[src/rtl/parameter_controller_pkg.sv]
// Shared types and constants for the synth control path.
//   - parameter_t: the 67-bit synth-wide control register and its field types.
//   - DEFAULT_PARAMETERS: power-on / Reset-All-Controllers values.
//   - MIDI status constants and the byte-parser state enum.
//   - Small mapping helpers that turn a 7-bit CC value into a field value.
package parameter_controller_pkg;

  // ---------------- parameter bundle ----------------
  typedef logic [6:0] percent_t;   // 0..100
  typedef logic [6:0] time_t;

  typedef enum logic [1:0] {SINE = 2'd0, SQUARE = 2'd1, TRIANGLE = 2'd2} wave_t;
  typedef enum logic {POLYPHONY = 1'b0, ARPEGGIATOR = 1'b1} dispatcher_mode_t;
  typedef enum logic [2:0] {
    ARP_MODE_UP = 3'd0, ARP_MODE_DOWN = 3'd1, ARP_MODE_UP_DOWN = 3'd2,
    ARP_MODE_DOWN_UP = 3'd3, ARP_MODE_RANDOM = 3'd4, ARP_MODE_CHORD = 3'd5
  } arp_mode_t;
  typedef enum logic [2:0] {
    ARP_RATE_WHOLE = 3'd0, ARP_RATE_HALF = 3'd1, ARP_RATE_QUARTER = 3'd2,
    ARP_RATE_EIGHTH = 3'd3, ARP_RATE_SIXTEENTH = 3'd4, ARP_RATE_THIRTY_SECOND = 3'd5,
    ARP_RATE_QUARTER_TRIPLET = 3'd6, ARP_RATE_EIGHTH_TRIPLET = 3'd7
  } arp_rate_t;
  typedef enum logic [1:0] {
    ARP_RHYTHM_O = 2'd0, ARP_RHYTHM_OX = 2'd1, ARP_RHYTHM_OXX = 2'd2, ARP_RHYTHM_OOX = 2'd3
  } arp_rhythm_t;

  typedef struct packed {
    percent_t         volume;
    logic [6:0]       unison_detune;
    time_t            attack_time;
    time_t            decay_time;
    percent_t         sustain_level;
    time_t            release_time;
    logic [6:0]       tempo;
    wave_t            wave;
    percent_t         duty_cycle;
    dispatcher_mode_t dispatcher_mode;
    arp_mode_t        arp_mode;
    arp_rate_t        arp_rate;
    arp_rhythm_t      arp_rhythm;
  } parameter_t;

  localparam int PARAM_W = $bits(parameter_t);

  localparam parameter_t DEFAULT_PARAMETERS = '{
    volume:          7'd100,
    unison_detune:   7'd0,
    attack_time:     7'd0,
    decay_time:      7'd0,
    sustain_level:   7'd100,
    release_time:    7'd0,
    tempo:           7'd64,
    wave:            SINE,
    duty_cycle:      7'd50,
    dispatcher_mode: POLYPHONY,
    arp_mode:        ARP_MODE_UP,
    arp_rate:        ARP_RATE_EIGHTH,
    arp_rhythm:      ARP_RHYTHM_O
  };

  localparam logic [6:0] CC_RESET_ALL = 7'd121;

  // ---------------- MIDI ----------------
  localparam logic [3:0] NOTE_OFF         = 4'h8;
  localparam logic [3:0] NOTE_ON          = 4'h9;
  localparam logic [3:0] CONTROL_CHANGE   = 4'hB;
  localparam logic [3:0] PROGRAM_CHANGE   = 4'hC;
  localparam logic [3:0] CHANNEL_PRESSURE = 4'hD;

  localparam logic [7:0] SYSEX_START  = 8'hF0;
  localparam logic [7:0] SYSEX_END    = 8'hF7;
  localparam logic [7:0] REALTIME_MIN = 8'hF8;

  typedef enum logic [1:0] {IDLE = 2'd0, DATA1 = 2'd1, DATA2 = 2'd2, SYSEX = 2'd3} parser_state_t;

  // ---------------- CC value mapping ----------------
  function automatic percent_t sat_percent(input logic [6:0] d);
    return (d > 7'd100) ? 7'd100 : d;
  endfunction

  // Top two bits of the CC value; code 3 has no waveform and clamps to TRIANGLE.
  function automatic wave_t map_wave(input logic [1:0] sel);
    case (sel)
      2'd0:    return SINE;
      2'd1:    return SQUARE;
      default: return TRIANGLE;
    endcase
  endfunction

  // Top three bits of the CC value; codes 6 and 7 clamp to CHORD.
  function automatic arp_mode_t map_arp_mode(input logic [2:0] sel);
    return (sel >= 3'd6) ? ARP_MODE_CHORD : arp_mode_t'(sel);
  endfunction

endpackage

[src/rtl/midi_byte_parser.sv]
// MIDI byte-stream parser with running status.
// Ports:
//   clock, reset          : single clock, synchronous active-high reset
//   midi_byte, midi_valid : one received byte per valid cycle, no backpressure
//   msg_valid             : combinational pulse in the cycle the completing data
//                           byte is presented, so the consumer can register the
//                           result on that same edge
//   msg_status/data1/data2: the completed message (data2 = 0 for 1-data-byte msgs)
module midi_byte_parser
  import parameter_controller_pkg::*;
(
  input  logic       clock,
  input  logic       reset,
  input  logic [7:0] midi_byte,
  input  logic       midi_valid,
  output logic       msg_valid,
  output logic [7:0] msg_status,
  output logic [6:0] msg_data1,
  output logic [6:0] msg_data2
);

  parser_state_t state_reg, state_next;
  // Running status; 8'h00 means "none" since any valid status has bit 7 set.
  logic [7:0] running_reg, running_next;
  logic [6:0] data1_reg, data1_next;

  logic running_ok;
  logic one_data_byte;
  logic is_data;

  assign running_ok    = running_reg[7];
  assign one_data_byte = (running_reg[7:4] == PROGRAM_CHANGE) ||
                         (running_reg[7:4] == CHANNEL_PRESSURE);
  assign is_data       = midi_valid && !midi_byte[7];

  always_ff @(posedge clock) begin
    if (reset) begin
      state_reg   <= IDLE;
      running_reg <= 8'h00;
      data1_reg   <= 7'd0;
    end else begin
      state_reg   <= state_next;
      running_reg <= running_next;
      data1_reg   <= data1_next;
    end
  end

  always_comb begin
    state_next   = state_reg;
    running_next = running_reg;
    data1_next   = data1_reg;
    if (midi_valid && midi_byte[7]) begin
      // Status bytes are handled identically in every state, including SYSEX.
      if (midi_byte >= REALTIME_MIN) begin
        // real-time: transparent
      end else if (midi_byte < SYSEX_START) begin
        running_next = midi_byte;
        state_next   = DATA1;
      end else if (midi_byte == SYSEX_START) begin
        running_next = 8'h00;
        state_next   = SYSEX;
      end else begin
        // F1..F7 (SYSEX_END included): system common, drops running status
        running_next = 8'h00;
        state_next   = IDLE;
      end
    end else if (is_data) begin
      case (state_reg)
        IDLE, DATA1: begin
          if (running_ok) begin
            data1_next = midi_byte[6:0];
            state_next = one_data_byte ? IDLE : DATA2;
          end
        end
        DATA2:   state_next = IDLE;
        default: state_next = state_reg;  // SYSEX payload discarded
      endcase
    end
  end

  always_comb begin
    msg_valid  = 1'b0;
    msg_status = running_reg;
    msg_data1  = data1_reg;
    msg_data2  = midi_byte[6:0];
    if (is_data) begin
      case (state_reg)
        IDLE, DATA1: begin
          if (running_ok && one_data_byte) begin
            msg_valid = 1'b1;
            msg_data1 = midi_byte[6:0];
            msg_data2 = 7'd0;
          end
        end
        DATA2:   msg_valid = 1'b1;
        default: msg_valid = 1'b0;
      endcase
    end
  end

endmodule

[src/rtl/parameter_controller.sv]
// Synth parameter register driven by MIDI Control Change messages.
// Ports:
//   clock, reset          : single clock, synchronous active-high reset
//   midi_byte, midi_valid : raw MIDI byte stream from the UART receiver
//   parameters            : registered parameter_t bundle (67 bits)
//   param_updated         : one-cycle pulse when a field was written or the
//                           bundle was returned to defaults by CC 121
module parameter_controller
  import parameter_controller_pkg::*;
#(
  parameter logic [3:0] CHANNEL       = 4'd0,
  parameter logic [6:0] CC_VOLUME     = 7'd7,
  parameter logic [6:0] CC_DETUNE     = 7'd94,
  parameter logic [6:0] CC_ATTACK     = 7'd73,
  parameter logic [6:0] CC_DECAY      = 7'd75,
  parameter logic [6:0] CC_SUSTAIN    = 7'd79,
  parameter logic [6:0] CC_RELEASE    = 7'd72,
  parameter logic [6:0] CC_TEMPO      = 7'd14,
  parameter logic [6:0] CC_WAVE       = 7'd15,
  parameter logic [6:0] CC_DUTY       = 7'd16,
  parameter logic [6:0] CC_DISPATCH   = 7'd17,
  parameter logic [6:0] CC_ARP_MODE   = 7'd18,
  parameter logic [6:0] CC_ARP_RATE   = 7'd19,
  parameter logic [6:0] CC_ARP_RHYTHM = 7'd20
) (
  input  logic               clock,
  input  logic               reset,
  input  logic [7:0]         midi_byte,
  input  logic               midi_valid,
  output logic [PARAM_W-1:0] parameters,
  output logic               param_updated
);

  logic       msg_valid;
  logic [7:0] msg_status;
  logic [6:0] msg_data1;
  logic [6:0] msg_data2;

  midi_byte_parser u_parser (
    .clock      (clock),
    .reset      (reset),
    .midi_byte  (midi_byte),
    .midi_valid (midi_valid),
    .msg_valid  (msg_valid),
    .msg_status (msg_status),
    .msg_data1  (msg_data1),
    .msg_data2  (msg_data2)
  );

  parameter_t params_reg, params_next;
  logic       updated_reg, updated_next;
  logic       cc_hit;

  assign cc_hit = msg_valid && (msg_status == {CONTROL_CHANGE, CHANNEL});

  // Priority chain in declaration order so duplicated CC numbers resolve to
  // the first field listed.
  always_comb begin
    params_next  = params_reg;
    updated_next = 1'b0;
    if (cc_hit) begin
      updated_next = 1'b1;
      if      (msg_data1 == CC_VOLUME)     params_next.volume          = sat_percent(msg_data2);
      else if (msg_data1 == CC_DETUNE)     params_next.unison_detune   = msg_data2;
      else if (msg_data1 == CC_ATTACK)     params_next.attack_time     = msg_data2;
      else if (msg_data1 == CC_DECAY)      params_next.decay_time      = msg_data2;
      else if (msg_data1 == CC_SUSTAIN)    params_next.sustain_level   = sat_percent(msg_data2);
      else if (msg_data1 == CC_RELEASE)    params_next.release_time    = msg_data2;
      else if (msg_data1 == CC_TEMPO)      params_next.tempo           = msg_data2;
      else if (msg_data1 == CC_WAVE)       params_next.wave            = map_wave(msg_data2[6:5]);
      else if (msg_data1 == CC_DUTY)       params_next.duty_cycle      = sat_percent(msg_data2);
      else if (msg_data1 == CC_DISPATCH)   params_next.dispatcher_mode = dispatcher_mode_t'(msg_data2[6]);
      else if (msg_data1 == CC_ARP_MODE)   params_next.arp_mode        = map_arp_mode(msg_data2[6:4]);
      else if (msg_data1 == CC_ARP_RATE)   params_next.arp_rate        = arp_rate_t'(msg_data2[6:4]);
      else if (msg_data1 == CC_ARP_RHYTHM) params_next.arp_rhythm      = arp_rhythm_t'(msg_data2[6:5]);
      else if (msg_data1 == CC_RESET_ALL)  params_next                 = DEFAULT_PARAMETERS;
      else                                 updated_next                = 1'b0;
    end
  end

  always_ff @(posedge clock) begin
    if (reset) begin
      params_reg  <= DEFAULT_PARAMETERS;
      updated_reg <= 1'b0;
    end else begin
      params_reg  <= params_next;
      updated_reg <= updated_next;
    end
  end

  assign parameters    = params_reg;
  assign param_updated = updated_reg;

endmodule
[config.mk]
export PLATFORM = asap7
export DESIGN_NAME = parameter_controller
export DESIGN_NICKNAME = d
export VERILOG_FILES = /design/src/rtl/parameter_controller_pkg.sv /design/src/rtl/midi_byte_parser.sv /design/src/rtl/parameter_controller.sv
export SDC_FILE = /design/constraint.sdc
export NUM_CORES = 1
export LEC_CHECK = 0
export BUFFER_PORTS_ARGS = -buffer_cell BUFx2_ASAP7_75t_R
export CELL_PAD_IN_SITES_DETAIL_PLACEMENT = 0
export CELL_PAD_IN_SITES_GLOBAL_PLACEMENT = 1
export CORE_ASPECT_RATIO = 0.9
export CORE_MARGIN = 2
export CORE_UTILIZATION = 49
export CORNER = TC
export DETAILED_ROUTE_END_ITERATION = 8
export GPL_TIMING_DRIVEN = 0
export HOLD_SLACK_MARGIN = 2.0
export PLACE_DENSITY = 0.85
export SYNTH_ARGS = -nofsm -noshare
export SYNTH_HDL_FRONTEND = slang
export SYNTH_SLANG_ARGS = --single-unit
[constraint.sdc]
# times in ps, capacitances in fF
create_clock -name clock -period 520 [get_ports clock]
set_input_delay 104 -clock clock [delete_from_list [all_inputs] [get_ports clock]]
set_output_delay 104 -clock clock [all_outputs]
set_load 5 [all_outputs]
Word-level counts from Yosys, hierarchy flattened
Cells that the tools add are included.

storage, ports and cells
  bits in registers = 85
  input bits = 11
  logic and storage cells = 263
  output and inout bits = 68

cells by class
  reductions and logical operators = 31
  $lt $le $gt $ge = 4
  equal/unequal tests = 111
  mux-type cells = 85
  bitwise gates (word level) = 15

operators by type and width
  cell                                                             number
  59-bit two-way mux                                               12
  58-bit two-way mux                                               8
  35-bit two-way mux                                               7
  14-bit AND reduction                                             13
  7-bit two-way mux                                                16
  67-bit two-way mux                                               1
  65-bit two-way mux                                               1
  62-bit two-way mux                                               1
  7-bit != test, second input constant                             8
  9-bit != test, second input constant                             6
  51-bit two-way mux                                               1
  49-bit two-way mux                                               1
  6-bit != test, second input constant                             8
  7-bit == test, second input constant                             6
  42-bit two-way mux                                               1
  2-bit != test, second input constant                             20
  5-bit != test, second input constant                             8
  12-bit != test, second input constant                            3
  7-bit by 5-bit == test with 1-bit output, second input constant  5
  11-bit != test, second input constant                            3
  4-bit != test, second input constant                             8
  8-bit != test, second input constant                             4
  10-bit != test, second input constant                            3
  28-bit two-way mux                                               1
  other kinds (39)                                                 101

Longest topological paths before layout
  word-level depth = 45
  gate-level depth with buffers = 9
  gate-level depth less buffers = 7

Cells and area by module
A second synthesis with hierarchy kept.

unflattened totals
  cell total of the unflattened synthesis = 566
  area total of the unflattened synthesis = 68.861 µm²

modules (own cells, without submodules)
  module                times used  area an instance (µm²)  cells each  seq. area each (µm²)
  parameter_controller  1           54.267                  459         19.829
  midi_byte_parser      1           14.595                  107         4.957

Worst setup path after synthesis
Ideal clock, no wire load.

  path type = input to register
  start point = input midi_valid
  end point = register params_reg (netlist bit parameters[53])
  arrival = 369.3 ps
  data required time = 499.4 ps
  path slack = 130.1 ps
  setup time = 20.6 ps
  stages on the path = 9
  buffers on the path = 2
  path through = INVx2 -> OR4x2 -> BUFx6f -> OR5x1 -> AO22x2 -> BUFx6f -> AND3x2 -> OA21x2 -> OAI22x1

between the ends
  word-level cells in the longest chain between the ends = 5
  elaborated cells on any way between the ends = 34
  classes of those cells = eq/ne: 26; mux: 4; bitwise: 1; reduce/logical: 3

RTL lines
  element                                                                                  line                        RTL
  start, declared                                                                          parameter_controller.sv:29  input logic midi_valid,
  1-bit logical AND *                                                                      midi_byte_parser.sv:34      assign is_data = midi_valid && !midi_byte[7];
  7-bit two-way mux or 1-bit two-way mux (tied branches)                                   midi_byte_parser.sv:86      if (is_data) begin
  7-bit by 3-bit == test with 1-bit output, or another cell as far along                   parameter_controller.sv:63  if (msg_data1 == CC_VOLUME) params_next.volume = sat_percent(msg_data2);
  4-bit by 1-bit != test with 1-bit output (no source line), or another cell as far along  -
  14-bit AND reduction (no source line)                                                    -
  end signal, assigned                                                                     parameter_controller.sv:86  params_reg <= params_next;
  end, declared                                                                            parameter_controller.sv:50  parameter_t params_reg, params_next;

Mark *: on every way between the ends. The rest lies on a longest branch, timed or not.
A chain may end at the register's enable or synchronous reset.

Worst setup path after layout
  start point = register u_parser.running_reg[7] (netlist: u_parser.msg_status[7])
  end point = register params_reg (netlist bit parameters[22])

between the ends
  word-level cells in the longest chain between the ends = 9
  elaborated cells on any way between the ends = 44
  classes of those cells = eq/ne: 24; mux: 10; bitwise: 6; reduce/logical: 4

RTL lines
  element                                                                                  line                                            RTL
  start, declared                                                                          midi_byte_parser.sv:24                          logic [7:0] running_reg, running_next;
  start signal, assigned                                                                   midi_byte_parser.sv:43                          running_reg <= running_next;
  4-bit == test (on tied branches)                                                         midi_byte_parser.sv:32, midi_byte_parser.sv:33
  1-bit logical OR                                                                         midi_byte_parser.sv:32                          assign one_data_byte = (running_reg[7:4] == PROGRAM_CHANGE) ||
  1-bit logical AND                                                                        midi_byte_parser.sv:89                          if (running_ok && one_data_byte) begin
  7-bit two-way mux or 1-bit two-way mux (tied branches)                                   midi_byte_parser.sv:89
  7-bit two-way mux or 1-bit case mux with 2 select lines (tied branches)                  midi_byte_parser.sv:87                          case (state_reg)
  7-bit two-way mux or 1-bit two-way mux (tied branches)                                   midi_byte_parser.sv:86
  7-bit by 3-bit == test with 1-bit output, or another cell as far along                   parameter_controller.sv:63
  9-bit by 1-bit != test with 1-bit output (no source line), or another cell as far along  -
  14-bit AND reduction (no source line)                                                    -

Parallel ways exist; a longest one is shown, timed or not.

==> flow_summary.json <==
{
  "status": "completed",
  "die_w_um": 16.6,
  "finalSetupViolations": 0,
  "p_sw_mw": 0.0911,
  "yosysSeqAreaShare_pct": 35.2,
  "io_buffers": 76,
  "critPathLaunchType": "flop",
  "peakVddDrop_v": 0.00256,
  "clkTransAtPathRegs_ps": 26,
  "insertion_delay_ps": 65,
  "syn_to_final_growth_pct": 14.7,
  "clock_tree.root_cell": "BUFx4",
  "place_congestion": 0.588,
  "path_cells": "INVx1 -> AND4x2 -> BUFx6f -> AO21x1 -> AOI22x1 -> OR5x2 -> BUFx2 -> OR3x1 -> AOI21x1",
  "via_per_inst": 7.48,
  "max_freq_ghz": 2.57,
  "drv_cap": 0,
  "rows": 41,
  "r2r_setup_slack_ps": 131,
  "grt_pass1_vias": 5108,
  "yosys-top-cells-area": "DFFHQNx1 35%, AO21x1 10%, OR3x1 7.7%",
  "drt_iter0_drc": 236,
  "antenna_cells": 0,
  "dieArea_um2": 256,
  "synthCells": 587,
  "drive_above_1_share_pct": 29.2,
  "worst_hold_slack_ps": 52.2,
  "synth.most_common_cell": "INVx1",
  "largest_reg_flops": 67,
  "reg2reg_depth": 9,
  "whs_path_depth": 1,
  "synth_flop_cell": "DFFHQNx1",
  "required_ps": 571,
  "clk_path_buf_depth": 2,
  "cpPeakStageDelay_ps": 76,
  "track_usage_pct": 8.40,
  "num_io_pins": 79,
  "firstDrtPassIters": 3,
  "p_comb_share_pct": 9.5,
  "timing.rr.end": "parameters[22]",
  "synthArstFlopShare_pct": 0,
  "ant_nets": 0,
  "ctsHoldBuffers": 0,
  "drc": 0,
  "tightest_slew_ps": 94.0,
  "crit_path_top_delay_cell": "DFFHQNx1",
  "hold_end": "parameters[55]",
  "relSlewSlack_pct": 70.6,
  "worstReg2RegStart": "u_parser.msg_status[7]",
  "clock-sinks": 85,
  "seqPwrFrac_pct": 50.4,
  "critPathMaxFanout": 10,
  "vias": 5688,
  "critPathArrivalTime_ps": 441,
  "p_leak_nw": 79.8,
  "clock_power_share_pct": 40.1,
  "wl_per_cell_um": 2.36,
  "rsz0062_at_grt": "no",
  "grt_max_degree": 14,
  "yosysWarnings": 1,
  "synth.avg_cell_area_um2": 0.120,
  "path_class": "flop to flop",
  "min_from": "parameters[55]",
  "synth.distinct_cells": 39,
  "hold_violations": 0,
  "final.setup.tns_ps": 0,
  "fp.dieH_um": 15.4,
  "routed_wirelength_um": 1800,
  "min_path_type": "flop to flop",
  "cts_setup_buffers": 0,
  "yosys_register_bits": 85,
  "core_area_um2": 139,
  "power_density_mw_per_mm2": 4830,
  "initial_utilization_pct": 50.6,
  "p_int_mw": 0.299,
  "postCtsResizedCells": 0,
  "cts_tree": "done",
  "synth_commonest_cells": "91 x INVx1, 85 x DFFHQNx1, 82 x AO21x1",
  "switching_share_pct": 23.4,
  "cts_buffers": 9,
  "yosysTopAreaCell": "DFFHQNx1",
  "slew_violations": 0,
  "finalNetCount": 685,
  "place_hpwl_um": 1390,
  "layout_min_cycle_time_ps": 389,
  "netlist_area_um2": 70.4,
  "fin_crit_sh_pct": 74.9,
  "grt_overflow": 0,
  "synth.top_cell.area_share_pct": 35.2,
  "grt_pass1_wl_um": 2720,
  "syn_nets": 598,
  "htreeDepth": 3,
  "skew_ps": 4.42,
  "worstSetupEndpointType": "flop"
}
## final cells by class
| type | count | area [um2] |
|---|---|---|
| Fill cell | 764 | 58.5 |
| Tap cell | 82 | 2.39 |
| Sequential cell | 85 | 24.8 |
| Timing Repair Buffer | 76 | 5.54 |
| Clock buffer | 15 | 2.39 |
| Buffer | 35 | 3.67 |
| Inverter | 92 | 4.04 |
| Multi-Input combinational cell | 375 | 37.9 |
## how the worst max path moves through the flow
stage,start,cells after the start,to
global placement,midi_byte[7],10,parameters[19]
CTS,u_parser.msg_status[7],9,parameters[19]
finish,u_parser.msg_status[7],9,parameters[22]
global route,u_parser.msg_status[7],9,parameters[22]
detailed placement,midi_byte[7],10,parameters[19]
floorplan,midi_valid,9,parameters[53]
## kinds of logic after synthesis
| family | Yosys count | share of synthesized area [%] |
|---|---|---|
| compound gates | 190 | 29.0 |
| buf+inv | 127 | 11.0 |
| flops | 85 | 35.2 |
| simple gates | 185 | 24.8 |
## power groups by stage
stage / combinational [mW] / clock (mW) / sequential [mW]
after floorplan: 0.0292 / 0 / 0.204
after global placement: 0.0365 / 0 / 0.205
after detailed placement: 0.0367 / 0 / 0.205
after CTS: 0.0368 / 0.157 / 0.196
after global routing: 0.0385 / 0.163 / 0.196
final: 0.0371 / 0.156 / 0.196
## per-stage QoR
| stage | instance area (um2) | setup WS (ps) | total power [mW] | instances | util [%] |
|---|---|---|---|---|---|
| 6_report | 80.7 | 131 | 0.390 | 760 | 58.0 |
| 5_1_grt | 80.7 | 118 | 0.398 | 760 | 58.0 |
| 4_1_cts | 80.7 | 135 | 0.391 | 760 | 58.0 |
| 3_5_place_dp | 78.4 | 82.3 | 0.241 | 745 | 56.3 |
| 3_3_place_gp | 78.4 | 83.4 | 0.241 | 745 | 56.3 |
| 2_1_floorplan | 70.4 | 130 | 0.234 | 587 | - |
## metal layers
metal	share of wire, %	GRT usage [%]	vias to the layer above	routed length, um
M1	-	-	2212	-
M2	39	18.8	3017	695
M3	47	16.7	386	849
M4	10	2.45	69	181
M5	3.8	2.83	4	68
M6	0.17	0	0	3
M7	0	0	-	0
## worst max-delay path: cells and delay by family (launching register included)
family,cells,cell delay (ps)
flip-flops,1,76
AO/OA/AOI/OAI,3,62
AND/OR/NAND/NOR,3,151
buffers and inverters,3,82
## placed cells by master (no fill, tap or decap), types with 9 or more instances in the layout
master | netlist | routed
INVx1 | 91 | 91
NOR2x1 | 19 | 19
OR2x2 | 9 | 9
NAND2x1 | 38 | 38
OR4x1 | 13 | 13
BUFx2 | 18 | 95
OAI22x1 | 10 | 10
OR3x1 | 62 | 62
OA211x2 | 10 | 10
OA21x2 | 23 | 23
BUFx4 | 0 | 9
DFFHQNx1 | 85 | 85
AOI21x1 | 37 | 37
AO21x1 | 82 | 82
Power figures use the tool's default switching activity.
